--- src/rtl/sm83_pkg.sv ---
// sm83_pkg: shared types and constants for the SM83 interrupt controller.
//   int_state_t  - dispatch sequencer states
//   irq_idx_t    - interrupt source index
//   INT_VBLANK..INT_JOYPAD - source indices, 0 has the highest priority
//   irq_vec_t    - 16-bit dispatch vector split into hi/lo bytes
//   irq_vector() - vec(i) = base + i*stride
package sm83_pkg;

  typedef enum logic [2:0] {
    INT_IDLE,
    INT_W1,
    INT_W2,
    INT_PUSH_HI,
    INT_PUSH_LO,
    INT_JUMP
  } int_state_t;

  typedef logic [2:0] irq_idx_t;

  localparam irq_idx_t INT_VBLANK = 3'd0;
  localparam irq_idx_t INT_STAT   = 3'd1;
  localparam irq_idx_t INT_TIMER  = 3'd2;
  localparam irq_idx_t INT_SERIAL = 3'd3;
  localparam irq_idx_t INT_JOYPAD = 3'd4;

  typedef struct packed {
    logic [7:0] hi;
    logic [7:0] lo;
  } irq_vec_t;

  function automatic irq_vec_t irq_vector(input irq_idx_t idx, input logic [15:0] base,
                                          input logic [15:0] stride);
    return irq_vec_t'(base + (16'(idx) * stride));
  endfunction

endpackage

--- src/rtl/sm83_irq_prio_enc.sv ---
// sm83_irq_prio_enc: combinational fixed-priority encoder, lowest index wins.
// Ports:
//   req    in  NUM_IRQ  pending requests (ie & IF)
//   valid  out 1        any request pending
//   idx    out 3        index of the highest-priority pending request (0 when none)
module sm83_irq_prio_enc
  import sm83_pkg::*;
#(
  parameter int NUM_IRQ = 5
) (
  input  logic [NUM_IRQ-1:0] req,
  output logic               valid,
  output irq_idx_t           idx
);

  // Scan from the top down so the lowest set index is the last assignment.
  always_comb begin
    valid = |req;
    idx   = '0;
    for (int i = NUM_IRQ - 1; i >= 0; i--) begin
      if (req[i]) idx = irq_idx_t'(i);
    end
  end

endmodule

--- src/rtl/sm83_int_ctrl.sv ---
// sm83_int_ctrl: SM83 interrupt controller. Owns IF (FF0F) and IME, resolves
// pending ie&IF by fixed priority and sequences the 5-M-cycle dispatch
// (W1, W2, PUSH_HI, PUSH_LO, JUMP) executed by the core's stack/PC datapath.
// Optional feature macro: SM83_HALT_BUG_EN adds the halt_bug output.
// Ports:
//   clk, rst_n            clock, asynchronous active-low reset
//   mcyc_en               M-cycle strobe gating FSM and IME updates
//   irq_in                source request lines (rising edge sets IF bit)
//   ie                    IE register (FFFF)
//   if_wr_en/if_wr_data   core write to FF0F
//   if_rd_data            {1's, IF}
//   ei, di, reti          instruction pulses (qualified by mcyc_en)
//   instr_bound           core at an opcode-fetch boundary
//   halted                core in HALT
//   wake                  |(ie & IF), independent of IME
//   disp_busy             dispatch in progress
//   push_msb/push_lsb     core pushes PC msb / lsb this M-cycle
//   pc_load, disp_vec     core loads PC with disp_vec this M-cycle
//   halt_bug (macro only) one M-cycle pulse on HALT entry with IME=0 and pending
module sm83_int_ctrl
  import sm83_pkg::*;
#(
  parameter int          NUM_IRQ    = 5,
  parameter logic [15:0] VEC_BASE   = 16'h0040,
  parameter int          VEC_STRIDE = 8
) (
  input  logic               clk,
  input  logic               rst_n,
  input  logic               mcyc_en,
  input  logic [NUM_IRQ-1:0] irq_in,
  input  logic [7:0]         ie,
  input  logic               if_wr_en,
  input  logic [7:0]         if_wr_data,
  output logic [7:0]         if_rd_data,
  input  logic               ei,
  input  logic               di,
  input  logic               reti,
  input  logic               instr_bound,
  input  logic               halted,
  output logic               wake,
  output logic               disp_busy,
  output logic               push_msb,
  output logic               push_lsb,
  output logic               pc_load,
  output logic [15:0]        disp_vec
`ifdef SM83_HALT_BUG_EN
  ,
  output logic               halt_bug
`endif
);

  logic [NUM_IRQ-1:0] if_reg, if_next, irq_prev_reg, irq_edge, pend;
  logic               ime_reg, ime_next, ime_pend_reg, ime_pend_next;
  int_state_t         state_reg, state_next;
  irq_idx_t           idx_reg, enc_idx;
  logic               idx_valid_reg, enc_valid;
  logic               entry, jump_clr;
  irq_vec_t           vec;

  assign irq_edge   = irq_in & ~irq_prev_reg;
  assign pend       = ie[NUM_IRQ-1:0] & if_reg;
  assign wake       = |pend;
  assign if_rd_data = {{(8 - NUM_IRQ){1'b1}}, if_reg};

  assign entry    = mcyc_en && (state_reg == INT_IDLE) && ime_reg && instr_bound && wake;
  assign jump_clr = mcyc_en && (state_reg == INT_JUMP) && idx_valid_reg;

  // Per-bit IF update: a write overrides the held/cleared value, and a
  // request edge in the same clock beats both the write and the dispatch clear.
  for (genvar gi = 0; gi < NUM_IRQ; gi++) begin : g_if
    assign if_next[gi] = irq_edge[gi] |
                         (if_wr_en ? if_wr_data[gi]
                                   : (if_reg[gi] & ~(jump_clr && (idx_reg == irq_idx_t'(gi)))));
  end

  // EI takes effect at the instruction boundary after the one carrying it,
  // so the dispatch check at that boundary still sees the old IME.
  always_comb begin
    ime_next      = ime_reg;
    ime_pend_next = ime_pend_reg;
    if (mcyc_en) begin
      if (ime_pend_reg && instr_bound) begin
        ime_next      = 1'b1;
        ime_pend_next = 1'b0;
      end
      if (reti) ime_next = 1'b1;
      if (ei) ime_pend_next = 1'b1;
      if (di) begin
        ime_next      = 1'b0;
        ime_pend_next = 1'b0;
      end
      if (entry) ime_next = 1'b0;
    end
  end

  always_comb begin
    state_next = state_reg;
    disp_busy  = 1'b0;
    push_msb   = 1'b0;
    push_lsb   = 1'b0;
    pc_load    = 1'b0;
    case (state_reg)
      INT_IDLE: if (entry) state_next = INT_W1;
      INT_W1: begin
        disp_busy = 1'b1;
        if (mcyc_en) state_next = INT_W2;
      end
      INT_W2: begin
        disp_busy = 1'b1;
        if (mcyc_en) state_next = INT_PUSH_HI;
      end
      INT_PUSH_HI: begin
        disp_busy = 1'b1;
        push_msb  = 1'b1;
        if (mcyc_en) state_next = INT_PUSH_LO;
      end
      INT_PUSH_LO: begin
        disp_busy = 1'b1;
        push_lsb  = 1'b1;
        if (mcyc_en) state_next = INT_JUMP;
      end
      INT_JUMP: begin
        disp_busy = 1'b1;
        pc_load   = 1'b1;
        if (mcyc_en) state_next = INT_IDLE;
      end
      default: state_next = INT_IDLE;
    endcase
  end

  // Priority is sampled late (during PUSH_LO) so IE/IF changes made while the
  // msb is pushed still redirect or cancel the dispatch.
  sm83_irq_prio_enc #(.NUM_IRQ(NUM_IRQ)) u_prio (
    .req   (pend),
    .valid (enc_valid),
    .idx   (enc_idx)
  );

  assign vec      = irq_vector(idx_reg, VEC_BASE, 16'(VEC_STRIDE));
  assign disp_vec = ((state_reg == INT_JUMP) && idx_valid_reg) ? {vec.hi, vec.lo} : 16'h0000;

  always_ff @(posedge clk or negedge rst_n) begin
    if (!rst_n) begin
      irq_prev_reg  <= '0;
      if_reg        <= '0;
      ime_reg       <= 1'b0;
      ime_pend_reg  <= 1'b0;
      state_reg     <= INT_IDLE;
      idx_reg       <= '0;
      idx_valid_reg <= 1'b0;
    end else begin
      irq_prev_reg <= irq_in;
      if_reg       <= if_next;
      ime_reg      <= ime_next;
      ime_pend_reg <= ime_pend_next;
      state_reg    <= state_next;
      if (mcyc_en && (state_reg == INT_PUSH_LO)) begin
        idx_reg       <= enc_idx;
        idx_valid_reg <= enc_valid;
      end
    end
  end

  // Upper IE/IF bits have no sources behind them.
  logic unused_bits;

`ifdef SM83_HALT_BUG_EN
  logic halted_prev_reg;

  always_ff @(posedge clk or negedge rst_n) begin
    if (!rst_n) halted_prev_reg <= 1'b0;
    else if (mcyc_en) halted_prev_reg <= halted;
  end

  assign halt_bug    = halted & ~halted_prev_reg & ~ime_reg & wake;
  assign unused_bits = ^{ie[7:NUM_IRQ], if_wr_data[7:NUM_IRQ]};
`else
  assign unused_bits = ^{ie[7:NUM_IRQ], if_wr_data[7:NUM_IRQ], halted};
`endif

endmodule

--- config.mk ---
export PLATFORM = ihp-sg13g2
export DESIGN_NAME = sm83_int_ctrl
export DESIGN_NICKNAME = d
export VERILOG_FILES = /design/src/rtl/sm83_pkg.sv /design/src/rtl/sm83_irq_prio_enc.sv /design/src/rtl/sm83_int_ctrl.sv
export SDC_FILE = /design/constraint.sdc
export NUM_CORES = 1
export LEC_CHECK = 0
export BUFFER_PORTS_ARGS = -buffer_cell sg13g2_buf_4
export CAP_MARGIN = 20
export CORE_UTILIZATION = 35
export DETAILED_ROUTE_END_ITERATION = 6
export PLACE_DENSITY = 0.64
export SKIP_CTS_REPAIR_TIMING = 1
export SYNTH_ARGS = -nofsm -noshare
export SYNTH_HDL_FRONTEND = slang
export SYNTH_HIERARCHICAL = 1
export SYNTH_SLANG_ARGS = --single-unit
--- constraint.sdc ---
create_clock -name clk -period 1.5 [get_ports clk]
set_clock_uncertainty 0.2 [all_clocks]
set_input_delay 0.075 -clock clk [delete_from_list [all_inputs] [get_ports clk]]
set_output_delay 0.075 -clock clk [all_outputs]
set_load 0.02 [all_outputs]
--- ihp-sg13g2_excerpts/config.mk ---
# From ihp-sg13g2/config.mk (excerpt)
# A value set with ?= is a default, which the design's own settings replace.
export DONT_USE_CELLS += \
sg13g2_lgcp_1 \
sg13g2_sighold \
sg13g2_slgcp_1 \
sg13g2_dfrbp_2
export IO_PLACER_V ?= Metal2
export IO_PLACER_H ?= Metal3
export MIN_ROUTING_LAYER    ?= Metal2
export MAX_ROUTING_LAYER    ?= Metal5
--- ihp-sg13g2_excerpts/tech.lef ---
# From ihp-sg13g2/lef/sg13g2_tech.lef (excerpt)
LAYER Metal1
  TYPE ROUTING ;
  DIRECTION HORIZONTAL ;
  PITCH 0.42 ;
  WIDTH 0.16 ;
END Metal1
LAYER Metal2
  TYPE ROUTING ;
  DIRECTION VERTICAL ;
  PITCH 0.48 ;
  WIDTH 0.20 ;
END Metal2
LAYER Metal3
  TYPE ROUTING ;
  DIRECTION HORIZONTAL ;
  PITCH 0.42 ;
  WIDTH 0.20 ;
END Metal3
LAYER Metal4
  TYPE ROUTING ;
  DIRECTION VERTICAL ;
  PITCH 0.48 ;
  WIDTH 0.20 ;
END Metal4
LAYER Metal5
  TYPE ROUTING ;
  DIRECTION HORIZONTAL ;
  PITCH 0.42 ;
  WIDTH 0.20 ;
END Metal5
# From ihp-sg13g2/lef/sg13g2_stdcell.lef (excerpt)
SITE CoreSite
  CLASS CORE ;
  SIZE 0.48 BY 3.78 ;
END CoreSite
--- ihp-sg13g2_excerpts/setRC.tcl ---
# From ihp-sg13g2/setRC.tcl (excerpt)
# kohm/um and pF/um, for estimates until the routed wires are extracted.
set_layer_rc -layer Metal2 -resistance 2.53519E-03 -capacitance 1.69121E-04
set_layer_rc -layer Metal3 -resistance 1.54329E-03 -capacitance 1.82832E-04
set_layer_rc -layer Metal4 -resistance 6.31424E-04 -capacitance 1.66454E-04
set_layer_rc -layer Metal5 -resistance 6.84051E-04 -capacitance 8.57431E-05
set_wire_rc -signal -resistance 2.07259E-03 -capacitance 1.73072E-04
set_wire_rc -clock -resistance 2.48603E-03 -capacitance 1.44812E-04
--- ihp-sg13g2_excerpts/cells.lib ---
/* An excerpt, not the whole library; the values are those that the flow read. Cells: for some kinds
   of gate, the type with the most instances after synthesis of run 1. Some cells of the worst setup
   path after layout of run 1 are included. Some of that path's arcs have their delay table, in
   full. Of an arc's conditions, only those that set its delay on the path are kept. Other cells,
   attributes and tables are omitted. */
/* ihp-sg13g2/lib/sg13g2_stdcell_typ_1p20V_25C.lib */
library (sg13g2_stdcell_typ_1p20V_25C) {
  delay_model : table_lookup;
  capacitive_load_unit (1,pf);
  leakage_power_unit : "1pW";
  time_unit : "1ns";
  voltage_unit : "1V";
  input_threshold_pct_fall : 50;
  input_threshold_pct_rise : 50;
  nom_temperature : 25;
  nom_voltage : 1.2;
  output_threshold_pct_fall : 50;
  output_threshold_pct_rise : 50;
  slew_lower_threshold_pct_fall : 20;
  slew_lower_threshold_pct_rise : 20;
  slew_upper_threshold_pct_fall : 80;
  slew_upper_threshold_pct_rise : 80;
  operating_conditions (sg13g2_stdcell_typ_1p20V_25C) {
    process : 1;
    temperature : 25;
    voltage : 1.2;
  }
  lu_table_template (TIMING_DELAY_7x7ds1) {
    variable_1 : input_net_transition;
    variable_2 : total_output_net_capacitance;
  }
  cell (sg13g2_a22oi_1) {
    area : 10.8486;
    pin (Y) {
      direction : "output";
      function : "!((A1*A2)+(B1*B2))";
      timing () {
        related_pin : "B2";
        timing_sense : negative_unate;
        timing_type : combinational;
        when : "(A1 * !A2)";
        cell_fall (TIMING_DELAY_7x7ds1) {
          index_1 ("0.0186, 0.0966, 0.174, 0.3294, 0.6408, 1.263, 2.5074");
          index_2 ("0.001, 0.0234, 0.039, 0.0648, 0.108, 0.18, 0.3");
          values ( \
            "0.0346027, 0.128508, 0.192537, 0.297978, 0.474808, 0.768829, 1.25867", \
            "0.0598503, 0.170419, 0.23514, 0.340913, 0.517417, 0.811947, 1.30177", \
            "0.0741788, 0.206527, 0.275347, 0.382694, 0.559502, 0.853616, 1.34394", \
            "0.0935818, 0.263053, 0.343488, 0.461037, 0.642365, 0.936887, 1.42612", \
            "0.1207, 0.346919, 0.449692, 0.590871, 0.795374, 1.10384, 1.59528", \
            "0.156251, 0.466003, 0.601299, 0.786018, 1.0386, 1.39681, 1.92503", \
            "0.202641, 0.623543, 0.812434, 1.06019, 1.39482, 1.84742, 2.47895" \
          );
        }
      }
    }
    pin (A1) {
      direction : "input";
      capacitance : 0.00310361;
      rise_capacitance : 0.00308057;
      fall_capacitance : 0.00312665;
    }
    pin (A2) {
      direction : "input";
      capacitance : 0.00309569;
      rise_capacitance : 0.00314706;
      fall_capacitance : 0.00304433;
    }
    pin (B1) {
      direction : "input";
      capacitance : 0.00303787;
      rise_capacitance : 0.00317505;
      fall_capacitance : 0.0029007;
    }
    pin (B2) {
      direction : "input";
      capacitance : 0.00301539;
      rise_capacitance : 0.00307879;
      fall_capacitance : 0.002952;
    }
  }
  cell (sg13g2_and2_1) {
    area : 9.072;
    cell_leakage_power : 137.61;
    pin (X) {
      direction : "output";
      function : "(A*B)";
    }
    pin (A) {
      direction : "input";
      capacitance : 0.00254256;
      rise_capacitance : 0.00254437;
      fall_capacitance : 0.00254074;
    }
    pin (B) {
      direction : "input";
      capacitance : 0.00253612;
      rise_capacitance : 0.0025895;
      fall_capacitance : 0.00248274;
    }
  }
  cell (sg13g2_buf_1) {
    area : 7.2576;
    cell_leakage_power : 110.317;
    pin (X) {
      direction : "output";
      function : "A";
      timing () {
        related_pin : "A";
        timing_sense : positive_unate;
        timing_type : combinational;
        cell_rise (TIMING_DELAY_7x7ds1) {
          index_1 ("0.0186, 0.0966, 0.174, 0.3294, 0.6408, 1.263, 2.5074");
          index_2 ("0.001, 0.0234, 0.039, 0.0648, 0.108, 0.18, 0.3");
          values ( \
            "0.0497009, 0.115315, 0.158891, 0.230819, 0.350969, 0.551218, 0.884669", \
            "0.0829743, 0.149228, 0.192875, 0.26469, 0.385024, 0.585176, 0.91895", \
            "0.103788, 0.170779, 0.214343, 0.286279, 0.406452, 0.606907, 0.940268", \
            "0.132908, 0.202704, 0.246186, 0.317797, 0.437829, 0.63809, 0.971759", \
            "0.172056, 0.249008, 0.292117, 0.363637, 0.483223, 0.683356, 1.01661", \
            "0.224761, 0.315172, 0.358203, 0.429152, 0.5489, 0.747993, 1.08054", \
            "0.295565, 0.406667, 0.45348, 0.525325, 0.64542, 0.845755, 1.1786" \
          );
        }
      }
    }
    pin (A) {
      direction : "input";
      capacitance : 0.00226339;
      rise_capacitance : 0.00229273;
      fall_capacitance : 0.00223405;
    }
  }
  cell (sg13g2_dfrbpq_1) {
    area : 48.9888;
    cell_leakage_power : 510.516;
    pin (Q) {
      direction : "output";
      function : "IQ";
    }
    pin (CLK) {
      direction : "input";
      capacitance : 0.00276968;
      rise_capacitance : 0.00296935;
      fall_capacitance : 0.00253673;
    }
    pin (D) {
      direction : "input";
      capacitance : 0.00141962;
      rise_capacitance : 0.00140953;
      fall_capacitance : 0.00142972;
    }
    pin (RESET_B) {
      direction : "input";
      capacitance : 0.00508666;
      rise_capacitance : 0.00509659;
      fall_capacitance : 0.00507838;
    }
    ff (IQ,IQN) {
      clear : "RESET_B'";
      clocked_on : "CLK";
      next_state : "D";
    }
  }
  cell (sg13g2_inv_1) {
    area : 5.4432;
    cell_leakage_power : 63.0032;
    pin (Y) {
      direction : "output";
      function : "!(A)";
    }
    pin (A) {
      direction : "input";
      capacitance : 0.00286745;
      rise_capacitance : 0.0029192;
      fall_capacitance : 0.00281571;
    }
  }
  cell (sg13g2_nand2b_1) {
    area : 9.072;
    cell_leakage_power : 128.618;
    pin (Y) {
      direction : "output";
      function : "!(!A_N*B)";
    }
    pin (A_N) {
      direction : "input";
      capacitance : 0.00224218;
      rise_capacitance : 0.0022721;
      fall_capacitance : 0.00221226;
    }
    pin (B) {
      direction : "input";
      capacitance : 0.00302537;
      rise_capacitance : 0.00314371;
      fall_capacitance : 0.00290704;
    }
  }
  cell (sg13g2_o21ai_1) {
    area : 9.072;
    pin (Y) {
      direction : "output";
      function : "!((A1+A2)*B1)";
      timing () {
        related_pin : "A2";
        timing_sense : negative_unate;
        timing_type : combinational;
        cell_rise (TIMING_DELAY_7x7ds1) {
          index_1 ("0.0186, 0.0966, 0.174, 0.3294, 0.6408, 1.263, 2.5074");
          index_2 ("0.001, 0.0234, 0.039, 0.0648, 0.108, 0.18, 0.3");
          values ( \
            "0.0584838, 0.216364, 0.323736, 0.501108, 0.797254, 1.29094, 2.11355", \
            "0.0878974, 0.251992, 0.359716, 0.537206, 0.834034, 1.32767, 2.1505", \
            "0.108542, 0.286795, 0.394957, 0.572486, 0.869307, 1.3633, 2.186", \
            "0.138326, 0.351492, 0.466028, 0.646014, 0.942668, 1.43697, 2.25916", \
            "0.182284, 0.454787, 0.590403, 0.787454, 1.09313, 1.58775, 2.4096", \
            "0.246029, 0.602823, 0.773941, 1.01491, 1.36082, 1.8818, 2.7062", \
            "0.341258, 0.812032, 1.03885, 1.34698, 1.78162, 2.39048, 3.28783" \
          );
        }
      }
    }
    pin (A1) {
      direction : "input";
      capacitance : 0.00337155;
      rise_capacitance : 0.00346418;
      fall_capacitance : 0.00327892;
    }
    pin (A2) {
      direction : "input";
      capacitance : 0.0033406;
      rise_capacitance : 0.00352754;
      fall_capacitance : 0.00315366;
    }
    pin (B1) {
      direction : "input";
      capacitance : 0.00320963;
      rise_capacitance : 0.00329962;
      fall_capacitance : 0.00311964;
    }
  }
}
======== After elaboration in Yosys (flattened, before gate mapping) ========
Index checks and enable logic that the tools add are counted.
operators by class
  add/subtract/negate cells ............... 1
  eq/ne operators ......................... 15
  mux-type cells .......................... 29
  bitwise logic cells ..................... 18
  reduce and logical (&&, ||, !) cells .... 23
operators by type and width
  operator                                              count
  two-way mux 3 bit                                     11
  case mux 3 bit (6 select lines)                       1
  two-way mux 1 bit                                     16
  logical AND 1 bit                                     14
  equality test 3 x 2 -> 1 bit (second input constant)  4
  inequality test 2 bit (second input constant)         6
  bitwise AND 5 bit                                     2
  OR reduction 5 bit                                    2
  equality test 3 bit (second input constant)           3
  adder 7 x 6 -> 8 bit (first input constant)           1
  two-way mux 8 bit                                     1
  equality test 3 x 1 -> 1 bit (second input constant)  2
  zero test 3 bit                                       2
  AND reduction 6 bit                                   1
  bitwise AND 1 bit                                     5
  inverter 1 bit                                        5
  inverter 5 bit                                        1
  bitwise OR 1 bit                                      5
  AND reduction 2 bit                                   2
  nonzero test 4 bit                                    1
  nonzero test 3 bit                                    1
storage, ports and cells
  bits in registers ....................... 19
  input bits .............................. 30
  output and inout port bits .............. 29
  word-level logic and storage cells ...... 93

======== Logic depth before layout (Yosys ltp) ========
Gate-level depths: netlist of run 1.
  word-level depth ........................ 8
  mapped depth ............................ 4
  gate-level depth less buffers ........... 4

======== By module ========
The synthesis of run 1 kept the hierarchy.
by module, submodules not included
  module             instances  cells an instance  area an instance (sq um)  seq. area each (sq um)
  sm83_int_ctrl      1          115                1854.0                    930.8
  sm83_irq_prio_enc  1          8                  79.8                      0.0

======== Worst setup path before layout of run 1 ========
No wires, ideal clock.
  path type ............................... flip-flop to output port
  start ................................... reg state_reg[1]
  end ..................................... out disp_vec[3]
  arrival time ............................ 813 ps
  required time ........................... 1225 ps
  slack ................................... 412 ps
  cell stages (with the launch flop) ...... 5
  buffers on the path ..................... 1
  cells stage by stage .................... dfrbpq_1 -> nand3b_1 -> buf_4 -> nor2_1 -> and2_1
between the ends
  longest elaborated chain between the ends .. 3
ends and longest elaborated chain
  what                    RTL line              source
  from (decl)             sm83_int_ctrl.sv:54   int_state_t state_reg, state_next;
  from (signal assigned)  sm83_int_ctrl.sv:156  state_reg <= state_next;
  equality test 3 bit     sm83_int_ctrl.sv:140  assign disp_vec = ((state_reg == INT_JUMP) && idx_valid_reg) ? {vec.hi, vec.lo} : 16'h0000;
  logical AND 1 bit       sm83_int_ctrl.sv:140
  two-way mux 8 bit       sm83_int_ctrl.sv:140
  to (decl)               sm83_int_ctrl.sv:45   output logic [15:0] disp_vec
Every way passes these cells.

======== Worst setup path in the final report of run 1 ========
  start ................................... in mcyc_en
  end ..................................... reg ime_pend_reg
between the ends
  longest elaborated chain between the ends .. 1
ends and longest elaborated chain
  what                                  RTL line              source
  from (decl)                           sm83_int_ctrl.sv:29   input logic mcyc_en,
  AND reduction 2 bit (no source line)  n/a
  to (signal assigned)                  sm83_int_ctrl.sv:155  ime_pend_reg <= ime_pend_next;
  to (decl)                             sm83_int_ctrl.sv:53   logic ime_reg, ime_next, ime_pend_reg, ime_pend_next;
Every way passes these cells.
A chain may end at the register's enable or synchronous reset.

======== Use of the excerpt's cells after synthesis of run 1 ========
cells by type
  cell type         count  area (sq um)
  dfrbpq_1          19     930.8
  buf_1             16     116.1
  and2_1            12     108.9
  nand2b_1          11     99.8
  inv_1             9      49.0
  a22oi_1           8      86.8
  o21ai_1           6      54.4
  other types (21)  42     488.1
  all cells         123    1933.8

======== Cell delays on the worst setup path of the routed design of run 1 ========
Extracted parasitics: loads include the wires, and delays are computed at the effective capacitance, not at the whole load.
launch
  path type ............................... input port to flip-flop
  arrival at the input port ............... 0.0750 ns
arcs
  cell type      arc      edges         wire delay to the input (ns)  slew at the input (ns)  load capacitance (pF)  cell delay (ns)  output arrival (ns)
  dlygate4sd3_1  A -> X   rise -> rise  0.0000                        0.0000                  0.0054                 0.3506           0.4257
  buf_4          A -> X   rise -> rise  0.0000                        0.0428                  0.0322                 0.1092           0.5349
  buf_1          A -> X   rise -> rise  0.0002                        0.0478                  0.0188                 0.1143           0.6494
  a22oi_1        B2 -> Y  rise -> fall  0.0001                        0.0842                  0.0046                 0.0730           0.7225
  o21ai_1        A2 -> Y  fall -> rise  0.0000                        0.0628                  0.0021                 0.0830           0.8056
  dlygate4sd3_1  A -> X   rise -> rise  0.0000                        0.0637                  0.0031                 0.3758           1.1814
end of the path
  arrival time ............................ 1.1814 ns
  required time ........................... 1.3696 ns
  slack ................................... 0.1881 ns

==> results.sh, run 1 <==
export IMPL_grt_setup_unrepaired="false"
export IMPL_htree_num_levels=2
export IMPL_period_needed_ps=1310
export IMPL_comb_power_share_pct=28.6
export IMPL_setup_tns_ps=0
export IMPL_ctsLongestPathBuffers=2
export IMPL_drt_pass1_iter_count=4
export IMPL_die_w_microns=109
export IMPL_clock_sinks=19
export IMPL_clock_root_buffer="buf_4"
export IMPL_finalWorstSetupSlack_ps=188
export IMPL_status="finished clean"
export IMPL_clk_latency_ps=190
export IMPL_die_h_microns=109
export IMPL_drv_fanout=0
export IMPL_p_seq_share_pct=56.7
export IMPL_yosysWarnings=4
export IMPL_drt_iter0_drc=95
export IMPL_max_stage_delay_ps=380
export IMPL_final_max_slew_violation_count=0
export IMPL_crit_chain="dlygate4sd3_1 > buf_4 > buf_1 > a22oi_1 > o21ai_1 > dlygate4sd3_1"
export IMPL_synth_cell_types=28
export IMPL_row_count=19
export IMPL_hpwlAfterDp_microns=3300
export IMPL_start_kind="primary input"
export IMPL_worstPathRequired_ps=1370
export IMPL_grt_antenna_before_repair=0
export IMPL_wl_microns=4190
export IMPL_initial_core_util_pct=36.4
export IMPL_ys_ff_latch=19
export IMPL_cp_slowest_cell="dlygate4sd3_1"
export IMPL_drive_gt1_share_pct=23.7
export IMPL_num_io_pins=59
export IMPL_n_antenna_cell=0
export IMPL_tapcell_inserted=0
export IMPL_final_cell_mix="buf_4 (42), dlygate4sd3_1 (19), dfrbpq_1 (19)"
export IMPL_setup_viol=0
export IMPL_gp_congestion=0.542
export IMPL_worst_pin_slew_ps=236
export IMPL_synthCells=123
export IMPL_clk_pin_slew_worst_paths_ps=40
export IMPL_ys_seq_area_share_pct=48.1
export IMPL_grt_max_degree=9
export IMPL_crit_path_start="mcyc_en"
export IMPL_fmax_ghz=0.762
export IMPL_worstPathArrival_ps=1180
export IMPL_cts_tree="built"
export IMPL_place_ws_ps=250
export IMPL_slew_headroom_pct=90.6
export IMPL_mappedNetlistArea_sq_mm=0.00193
export IMPL_cap_violations=0
export IMPL_wire_per_inst_microns=22.5
export IMPL_cp_max_fo=6
export IMPL_nNetsFinal=217
export IMPL_end_kind="flip-flop"
export IMPL_clockPowerShare_pct=14.7
export IMPL_p_leak_uw=0.177
export IMPL_grt_use_total_pct=4.87
export IMPL_final_common_cell="buf_4"
export IMPL_vdd_drop_max_v=0.00503
export IMPL_min_delay_start="ie[4]"
export IMPL_cts_buffers=5
export IMPL_overflow=0
export IMPL_final_period_utilization_pct=87.5
export IMPL_dr_total_vias=962
export IMPL_grt_pass1_vias=946
export IMPL_dieArea_sq_mm=0.0120
export IMPL_grt_pass1_wl_microns=6330
export IMPL_powerDensity_mw_per_mm2=562
export IMPL_port_buffers=36
export IMPL_critPathKind="in -> reg"
export IMPL_routed_via_density=5.17
export IMPL_p_int_uw=1210
export IMPL_final_hold_violation_count=0
export IMPL_drc=0
export IMPL_ant_nets=0
export IMPL_areaGrowthSynthToFinish_pct=47.0
export IMPL_synth_avg_cell_area_sq_um=15.7
export IMPL_fill_cells=299
export IMPL_p_switching_uw=391
export IMPL_swShare_pct=24.5
export IMPL_crit_top_cell="dlygate4sd3_1"
export IMPL_core_sq_mm=0.00531
export IMPL_min_path_type="in -> reg"
export IMPL_r2r_start="state_reg[1]$_DFFE_PN0P_"
## cells by family after synthesis
family	share of synthesized area (%)
buffers and inverters	10.5
AOI/OAI and AO/OA	10.3
muxes	4.69
other	0.751
DFF	48.1
and+or+nand+nor	24.1
xor gates and xnor gates	1.50
## stage by stage
stage	hold slack (ps)	total power [uW]	area [sq um]	util [%]	instances
after CTS	-227	1560	2500	47.2	164
after floorplan	-92.8	1170	2030	-	136
after detailed placement	-28.4	1330	2430	45.7	158
final	21.2	1600	2840	53.6	186
after global placement	-29.6	1320	2430	45.7	158
after global routing	46.7	1680	2840	53.6	186
## area by class of cell
| cell class | count | area (sq um) | area share (%) |
|---|---|---|---|
| tie | 15 | 109 | 3.83 |
| multi-input combinational | 75 | 786 | 27.6 |
| clock buffer | 5 | 72.6 | 2.55 |
| clock inverter | 1 | 5.44 | 0.191 |
| inverter | 9 | 49.0 | 1.72 |
| sequential | 19 | 931 | 32.7 |
| timing repair buffer | 62 | 891 | 31.3 |
## Yosys cell counts
cell	number	area, sq um
nor2b_1	2	18.1
nor2_2	1	10.9
mux2_1	5	90.7
tiehi	1	7.26
o21ai_1	6	54.4
nor4_2	1	21.8
xor2_1	1	14.5
nor4_1	5	54.4
buf_1	16	116
buf_8	1	23.6
buf_4	1	14.5
nor2_1	4	29.0
xnor2_1	1	14.5
nand3b_1	2	25.4
and2_1	12	109
nand2_1	4	29.0
nand3_1	1	9.07
a221oi_1	1	14.5
nand2b_1	11	99.8
a21oi_1	2	18.1
or2_1	1	9.07
dfrbpq_1	19	931
inv_1	9	49.0
a22oi_1	8	86.8
nor3_1	4	36.3
a21o_1	2	25.4
and4_1	1	14.5
tielo	1	7.26
## worst max-delay path, delay by kind of cell
| family | cells | cell delay [ps] |
|---|---|---|
| compound gates | 2 | 150 |
| buf+inv | 4 | 950 |
## metal layers
metal	routed length, microns	vias to the layer above	global-route usage (%)
Metal1	-	529	-
Metal2	2250	425	12.0
Metal3	1900	8	7.99
Metal4	38	0	0
Metal5	0	-	0
## power groups by stage
stage / combinational [uW] / sequential, uW / clock (uW)
2_1_floorplan: 274 / 898 / 0
3_3_place_gp: 407 / 909 / 0
3_5_place_dp: 413 / 913 / 0
4_1_cts: 414 / 906 / 244
5_1_grt: 499 / 922 / 260
6_report: 457 / 905 / 235
## final timing paths
| path | slack [ps] | cells after the start | to |
|---|---|---|---|
| worst min-delay path | 20 | 4 | ime_reg$_DFFE_PN0P_ |
| worst max register to register | 330 | 5 | if_reg[0]$_DFF_PN0_ |
| max in group asynchronous | 550 | 3 | idx_reg[0]$_DFFE_PN0P_ |
| min in group asynchronous | 250 | 2 | state_reg[0]$_DFFE_PN0P_ |
| worst max-delay path | 190 | 6 | ime_pend_reg$_DFFE_PN0P_ |
| worst min register to register | 120 | 1 | idx_valid_reg$_DFFE_PN0P_ |
(Power assumes the default switching activity.)
==> inputs of run 2 (changes only) <==
--- a/config.mk
+++ b/config.mk
@@ -7,9 +7,11 @@
 export LEC_CHECK = 0
 export BUFFER_PORTS_ARGS = -buffer_cell sg13g2_buf_4
 export CAP_MARGIN = 20
-export CORE_UTILIZATION = 35
+export CELL_PAD_IN_SITES_DETAIL_PLACEMENT = 0
+export CELL_PAD_IN_SITES_GLOBAL_PLACEMENT = 1
+export CORE_UTILIZATION = 38
 export DETAILED_ROUTE_END_ITERATION = 6
-export PLACE_DENSITY = 0.64
+export PLACE_DENSITY = 0.9
 export SKIP_CTS_REPAIR_TIMING = 1
 export SYNTH_ARGS = -nofsm -noshare
 export SYNTH_HDL_FRONTEND = slang
==> run 2 against run 1 <==
  * The flow now finishes with violations (negative hold slack)
  * Total power increased by 0.22%
  * Critical path depth fell by 1
  * Global-route usage rose by 0.34 points
  * Register-to-register slack barely moved
  * Combinational power up 2%
  * Critical path type is now reg -> out
  * Largest cell class unchanged
==> results.sh, run 2 (synthesized netlist as in run 1, its figures left out) <==
export IMPL_slew_headroom_pct=91.0
export IMPL_place_ws_ps=275
export IMPL_grt_setup_unrepaired="false"
export IMPL_violations="negative hold slack"
export IMPL_clock_sinks=19
export IMPL_dieArea_sq_mm=0.0113
export IMPL_final_cell_mix="buf_4 (42), dlygate4sd3_1 (20), dfrbpq_1 (19)"
export IMPL_final_util_pct=59.0
export IMPL_final_max_slew_violation_count=0
export IMPL_start_kind="flip-flop"
export IMPL_comb_power_share_pct=29.1
export IMPL_worstPathRequired_ps=1220
export IMPL_setup_tns_ps=0
export IMPL_drt_pass1_iter_count=4
export IMPL_areaGrowthSynthToFinish_pct=47.5
export IMPL_vdd_drop_max_v=0.00476
export IMPL_row_count=18
export IMPL_worstPathArrival_ps=1000
export IMPL_core_sq_mm=0.00483
export IMPL_wl_metal3_microns=1700
export IMPL_clk_pin_slew_worst_paths_ps=40
export IMPL_stdcell_area_sq_mm=0.00285
export IMPL_p_int_uw=1210
export IMPL_drc=0
export IMPL_hpwlAfterDp_microns=3450
export IMPL_min_delay_start="mcyc_en"
export IMPL_wl_microns=4330
export IMPL_cap_violations=0
export IMPL_cts_buffers=5
export IMPL_clockPowerShare_pct=14.3
export IMPL_wl_metal4_microns=178
export IMPL_wire_per_inst_microns=23.3
export IMPL_final_hold_violation_count=3
export IMPL_num_io_pins=59
export IMPL_status="complete, but fails checks"
export IMPL_period_needed_ps=1280
export IMPL_drt_iter0_drc=48
export IMPL_drive_gt1_share_pct=23.7
export IMPL_ant_nets=0
export IMPL_critPathKind="reg -> out"
export IMPL_crit_path_start="state_reg[1]$_DFFE_PN0P_"
export IMPL_p_seq_share_pct=56.6
export IMPL_end_kind="primary output"
export IMPL_cp_max_fo=7
export IMPL_fmax_ghz=0.782
export IMPL_htree_num_levels=2
export IMPL_finalWorstSetupSlack_ps=222
export IMPL_routed_via_density=5.27
export IMPL_drv_fanout=0
export IMPL_grt_use_total_pct=5.22
export IMPL_wl_metal2_microns=2450
export IMPL_clock_root_buffer="buf_4"
export IMPL_overflow=0
export IMPL_tapcell_inserted=0
export IMPL_p_leak_uw=0.146
export IMPL_r2r_end="if_reg[0]$_DFF_PN0_"
export IMPL_worst_pin_slew_ps=226
export IMPL_dr_total_vias=981
export IMPL_nNetsFinal=217
export IMPL_gp_congestion=0.505
export IMPL_placed_area_sq_mm=0.00243
export IMPL_ctsLongestPathBuffers=2
export IMPL_endpoint="disp_vec[4]"
export IMPL_hold_path_depth=4
export IMPL_ff2ff_path_depth=5
export IMPL_grt_antenna_before_repair=0
export IMPL_swShare_pct=24.6
export IMPL_cts_tree="built"
export IMPL_clk_latency_ps=180
export IMPL_min_path_type="in -> reg"
export IMPL_r2r_start="state_reg[1]$_DFFE_PN0P_"
export IMPL_grt_pass1_vias=973
export IMPL_final_period_utilization_pct=85.2
export IMPL_die_w_microns=106
export IMPL_port_buffers=36
export IMPL_p_switching_uw=394
export IMPL_ff2ff_setup_slack_ps=340
export IMPL_initial_core_util_pct=40.0
export IMPL_setup_viol=0
export IMPL_powerDensity_mw_per_mm2=561
export IMPL_p_total_uw=1600
export IMPL_die_h_microns=106
export IMPL_n_antenna_cell=0
export IMPL_grt_pass1_wl_microns=6230
export IMPL_grt_max_degree=9
export IMPL_final_common_cell="buf_4"
export IMPL_fin_hold_ws_ps=-21.2
run 2: cell count changes in the layout (fill, tap and decap cells not counted), sizes merged:
cell / previous run / this run
buf: 48 / 47
dlygate4sd3: 19 / 20
run 2: worst min-delay path by stage:
stage	to
global placement	irq_prev_reg[1]$_DFF_PN0_
detailed placement	irq_prev_reg[1]$_DFF_PN0_
global route	state_reg[1]$_DFFE_PN0P_
CTS	irq_prev_reg[4]$_DFF_PN0_
floorplan	irq_prev_reg[0]$_DFF_PN0_
finish	state_reg[1]$_DFFE_PN0P_
run 2: critical path: stages (launching register included):
cell	delay, ps
dfrbpq_1	240
nand3b_1	140
buf_4	100
nor2_1	120
and2_1	130
buf_4	100
run 2: through the flow:
| step | std cells | hold WS, ps |
|---|---|---|
| finish | 186 | -21.2 |
| global route | 186 | 5.25 |
| CTS | 164 | -225 |
| detailed placement | 158 | -29.3 |
| global placement | 158 | -30.2 |
| floorplan | 136 | -92.8 |
run 2: final cells by class:
type                            instances  area (sq um)
Fill cell                             265          1980
Sequential cell                        19           931
Timing Repair Buffer                   62           900
Multi-Input combinational cell         75           786
Tie cell                               15           109
Clock buffer                            5          72.6
Inverter                                9          49.0
Clock inverter                          1          5.44
run 2: routing by layer:
metal	GRT usage, %	share of wire, %	up-vias
Metal2	14.2	57	420
Metal4	0	4.1	0
Metal3	7.45	39	34
Metal5	0	0	-
Metal1	-	-	527
run 2: power groups by stage:
stage	Clock [uW]	Sequential, uW	Combinational (uW)
after CTS	239	907	425
after detailed placement	0	913	423
after floorplan	0	898	274
final	229	906	466
after global placement	0	907	404
after global routing	252	921	509
==> inputs of run 3 (changes only) <==
--- a/config.mk
+++ b/config.mk
@@ -12,6 +12,7 @@
 export CORE_UTILIZATION = 38
 export DETAILED_ROUTE_END_ITERATION = 6
 export PLACE_DENSITY = 0.9
+export RECOVER_POWER = 50
 export SKIP_CTS_REPAIR_TIMING = 1
 export SYNTH_ARGS = -nofsm -noshare
 export SYNTH_HDL_FRONTEND = slang
==> run 3 against run 2 <==
  * The run still ends with negative hold slack unresolved
  * Critical path type is now in -> reg
  * Hold slack about the same
  * Critical path depth stayed put
  * Clock power barely moved
  * Highest routed layer unchanged
==> results.sh, run 3 (synthesized netlist as in run 1, its figures left out) <==
export IMPL_final_period_utilization_pct=87.8
export IMPL_cts_tree="built"
export IMPL_ant_nets=0
export IMPL_dr_total_vias=972
export IMPL_nNetsFinal=217
export IMPL_wire_per_inst_microns=23.3
export IMPL_worstPathRequired_ps=1360
export IMPL_overflow=0
export IMPL_finalNonFillerCells=186
export IMPL_end_kind="flip-flop"
export IMPL_worstPathArrival_ps=1180
export IMPL_clock_sinks=19
export IMPL_drc=0
export IMPL_drv_fanout=0
export IMPL_critPathKind="in -> reg"
export IMPL_vdd_drop_max_v=0.00475
export IMPL_final_max_slew_violation_count=0
export IMPL_wl_microns=4340
export IMPL_tapcell_inserted=0
export IMPL_cts_buffers=5
export IMPL_core_sq_mm=0.00483
export IMPL_drt_iter0_drc=50
export IMPL_n_antenna_cell=0
export IMPL_die_h_microns=106
export IMPL_drive_gt1_share_pct=17.7
export IMPL_clk_latency_ps=180
export IMPL_grt_pass1_vias=973
export IMPL_start_kind="primary input"
export IMPL_status="complete, but fails checks"
export IMPL_htree_num_levels=2
export IMPL_ctsLongestPathBuffers=2
export IMPL_p_total_uw=1590
export IMPL_powerDensity_mw_per_mm2=567
export IMPL_cp_max_fo=2
export IMPL_num_io_pins=59
export IMPL_clock_root_buffer="buf_4"
export IMPL_final_common_cell="buf_4"
export IMPL_dp_cells=158
export IMPL_ff2ff_setup_slack_ps=330
export IMPL_areaGrowthSynthToFinish_pct=45.2
export IMPL_p_leak_uw=0.147
export IMPL_grt_use_total_pct=5.22
export IMPL_fin_hold_ws_ps=-21.3
export IMPL_violations="negative hold slack"
export IMPL_grt_antenna_before_repair=0
export IMPL_final_cell_mix="buf_4 (31), dlygate4sd3_1 (20), dfrbpq_1 (19)"
export IMPL_gp_congestion=0.505
export IMPL_setup_viol=0
export IMPL_grt_max_degree=9
export IMPL_cap_violations=0
export IMPL_hpwlAfterDp_microns=3450
export IMPL_slew_headroom_pct=90.5
export IMPL_drt_pass1_iter_count=4
export IMPL_final_hold_violation_count=3
export IMPL_port_buffers=36
export IMPL_fmax_ghz=0.759
export IMPL_period_needed_ps=1320
export IMPL_die_w_microns=106
export IMPL_row_count=18
export IMPL_setup_tns_ps=0
export IMPL_min_path_type="in -> reg"
export IMPL_dieArea_sq_mm=0.0113
export IMPL_grt_setup_unrepaired="false"
export IMPL_routed_via_density=5.23
export IMPL_grt_pass1_wl_microns=6230
export IMPL_clk_pin_slew_worst_paths_ps=40
export IMPL_initial_core_util_pct=40.0
export IMPL_worst_pin_slew_ps=237
## run 3: routing by layer
layer / vias to the layer above / GRT usage (%) / wire length (microns)
Metal1: 528 / - / -
Metal2: 415 / 14.2 / 2460
Metal3: 29 / 7.45 / 1730
Metal4: 0 / 0 / 149
Metal5: - / 0 / 0
## run 3: final timing paths
kind,from,endpoint,cells past startpoint
worst min register to register,idx_valid_reg$_DFFE_PN0P_,idx_valid_reg$_DFFE_PN0P_,1
worst min-delay path,mcyc_en,state_reg[1]$_DFFE_PN0P_,4
worst max register to register,state_reg[2]$_DFFE_PN0P_,if_reg[0]$_DFF_PN0_,5
worst max-delay path,irq_in[3],if_reg[3]$_DFF_PN0_,5
max in group asynchronous,rst_n,if_reg[2]$_DFF_PN0_,3
min in group asynchronous,rst_n,if_reg[4]$_DFF_PN0_,2
## run 3: where the power goes
group          switching, uW  internal, uW
combinational            208           248
clock                    105           124
sequential              81.9           824
## run 3: per-stage QoR
step / util, % / setup slack, ps / instance area (sq um)
6_report: 58.1 / 183 / 2810
4_1_cts: 51.8 / 67.4 / 2500
5_1_grt: 58.1 / 129 / 2810
3_5_place_dp: 50.2 / 275 / 2430
3_3_place_gp: 50.2 / 284 / 2430
2_1_floorplan: - / 412 / 2030
## run 3: layout make-up
type / count / area, sq um
Clock buffer: 5 / 72.6
Clock inverter: 1 / 5.44
Fill cell: 269 / 2020
Inverter: 9 / 49.0
Multi-Input combinational cell: 75 / 786
Sequential cell: 19 / 931
Tie cell: 15 / 109
Timing Repair Buffer: 62 / 856
## run 3: worst max-delay path, cell delays in order
cell           delay (ps)
dlygate4sd3_1         360
dlygate4sd2_1         220
a22oi_1                90
dlygate4sd3_1         400
o21ai_1                40
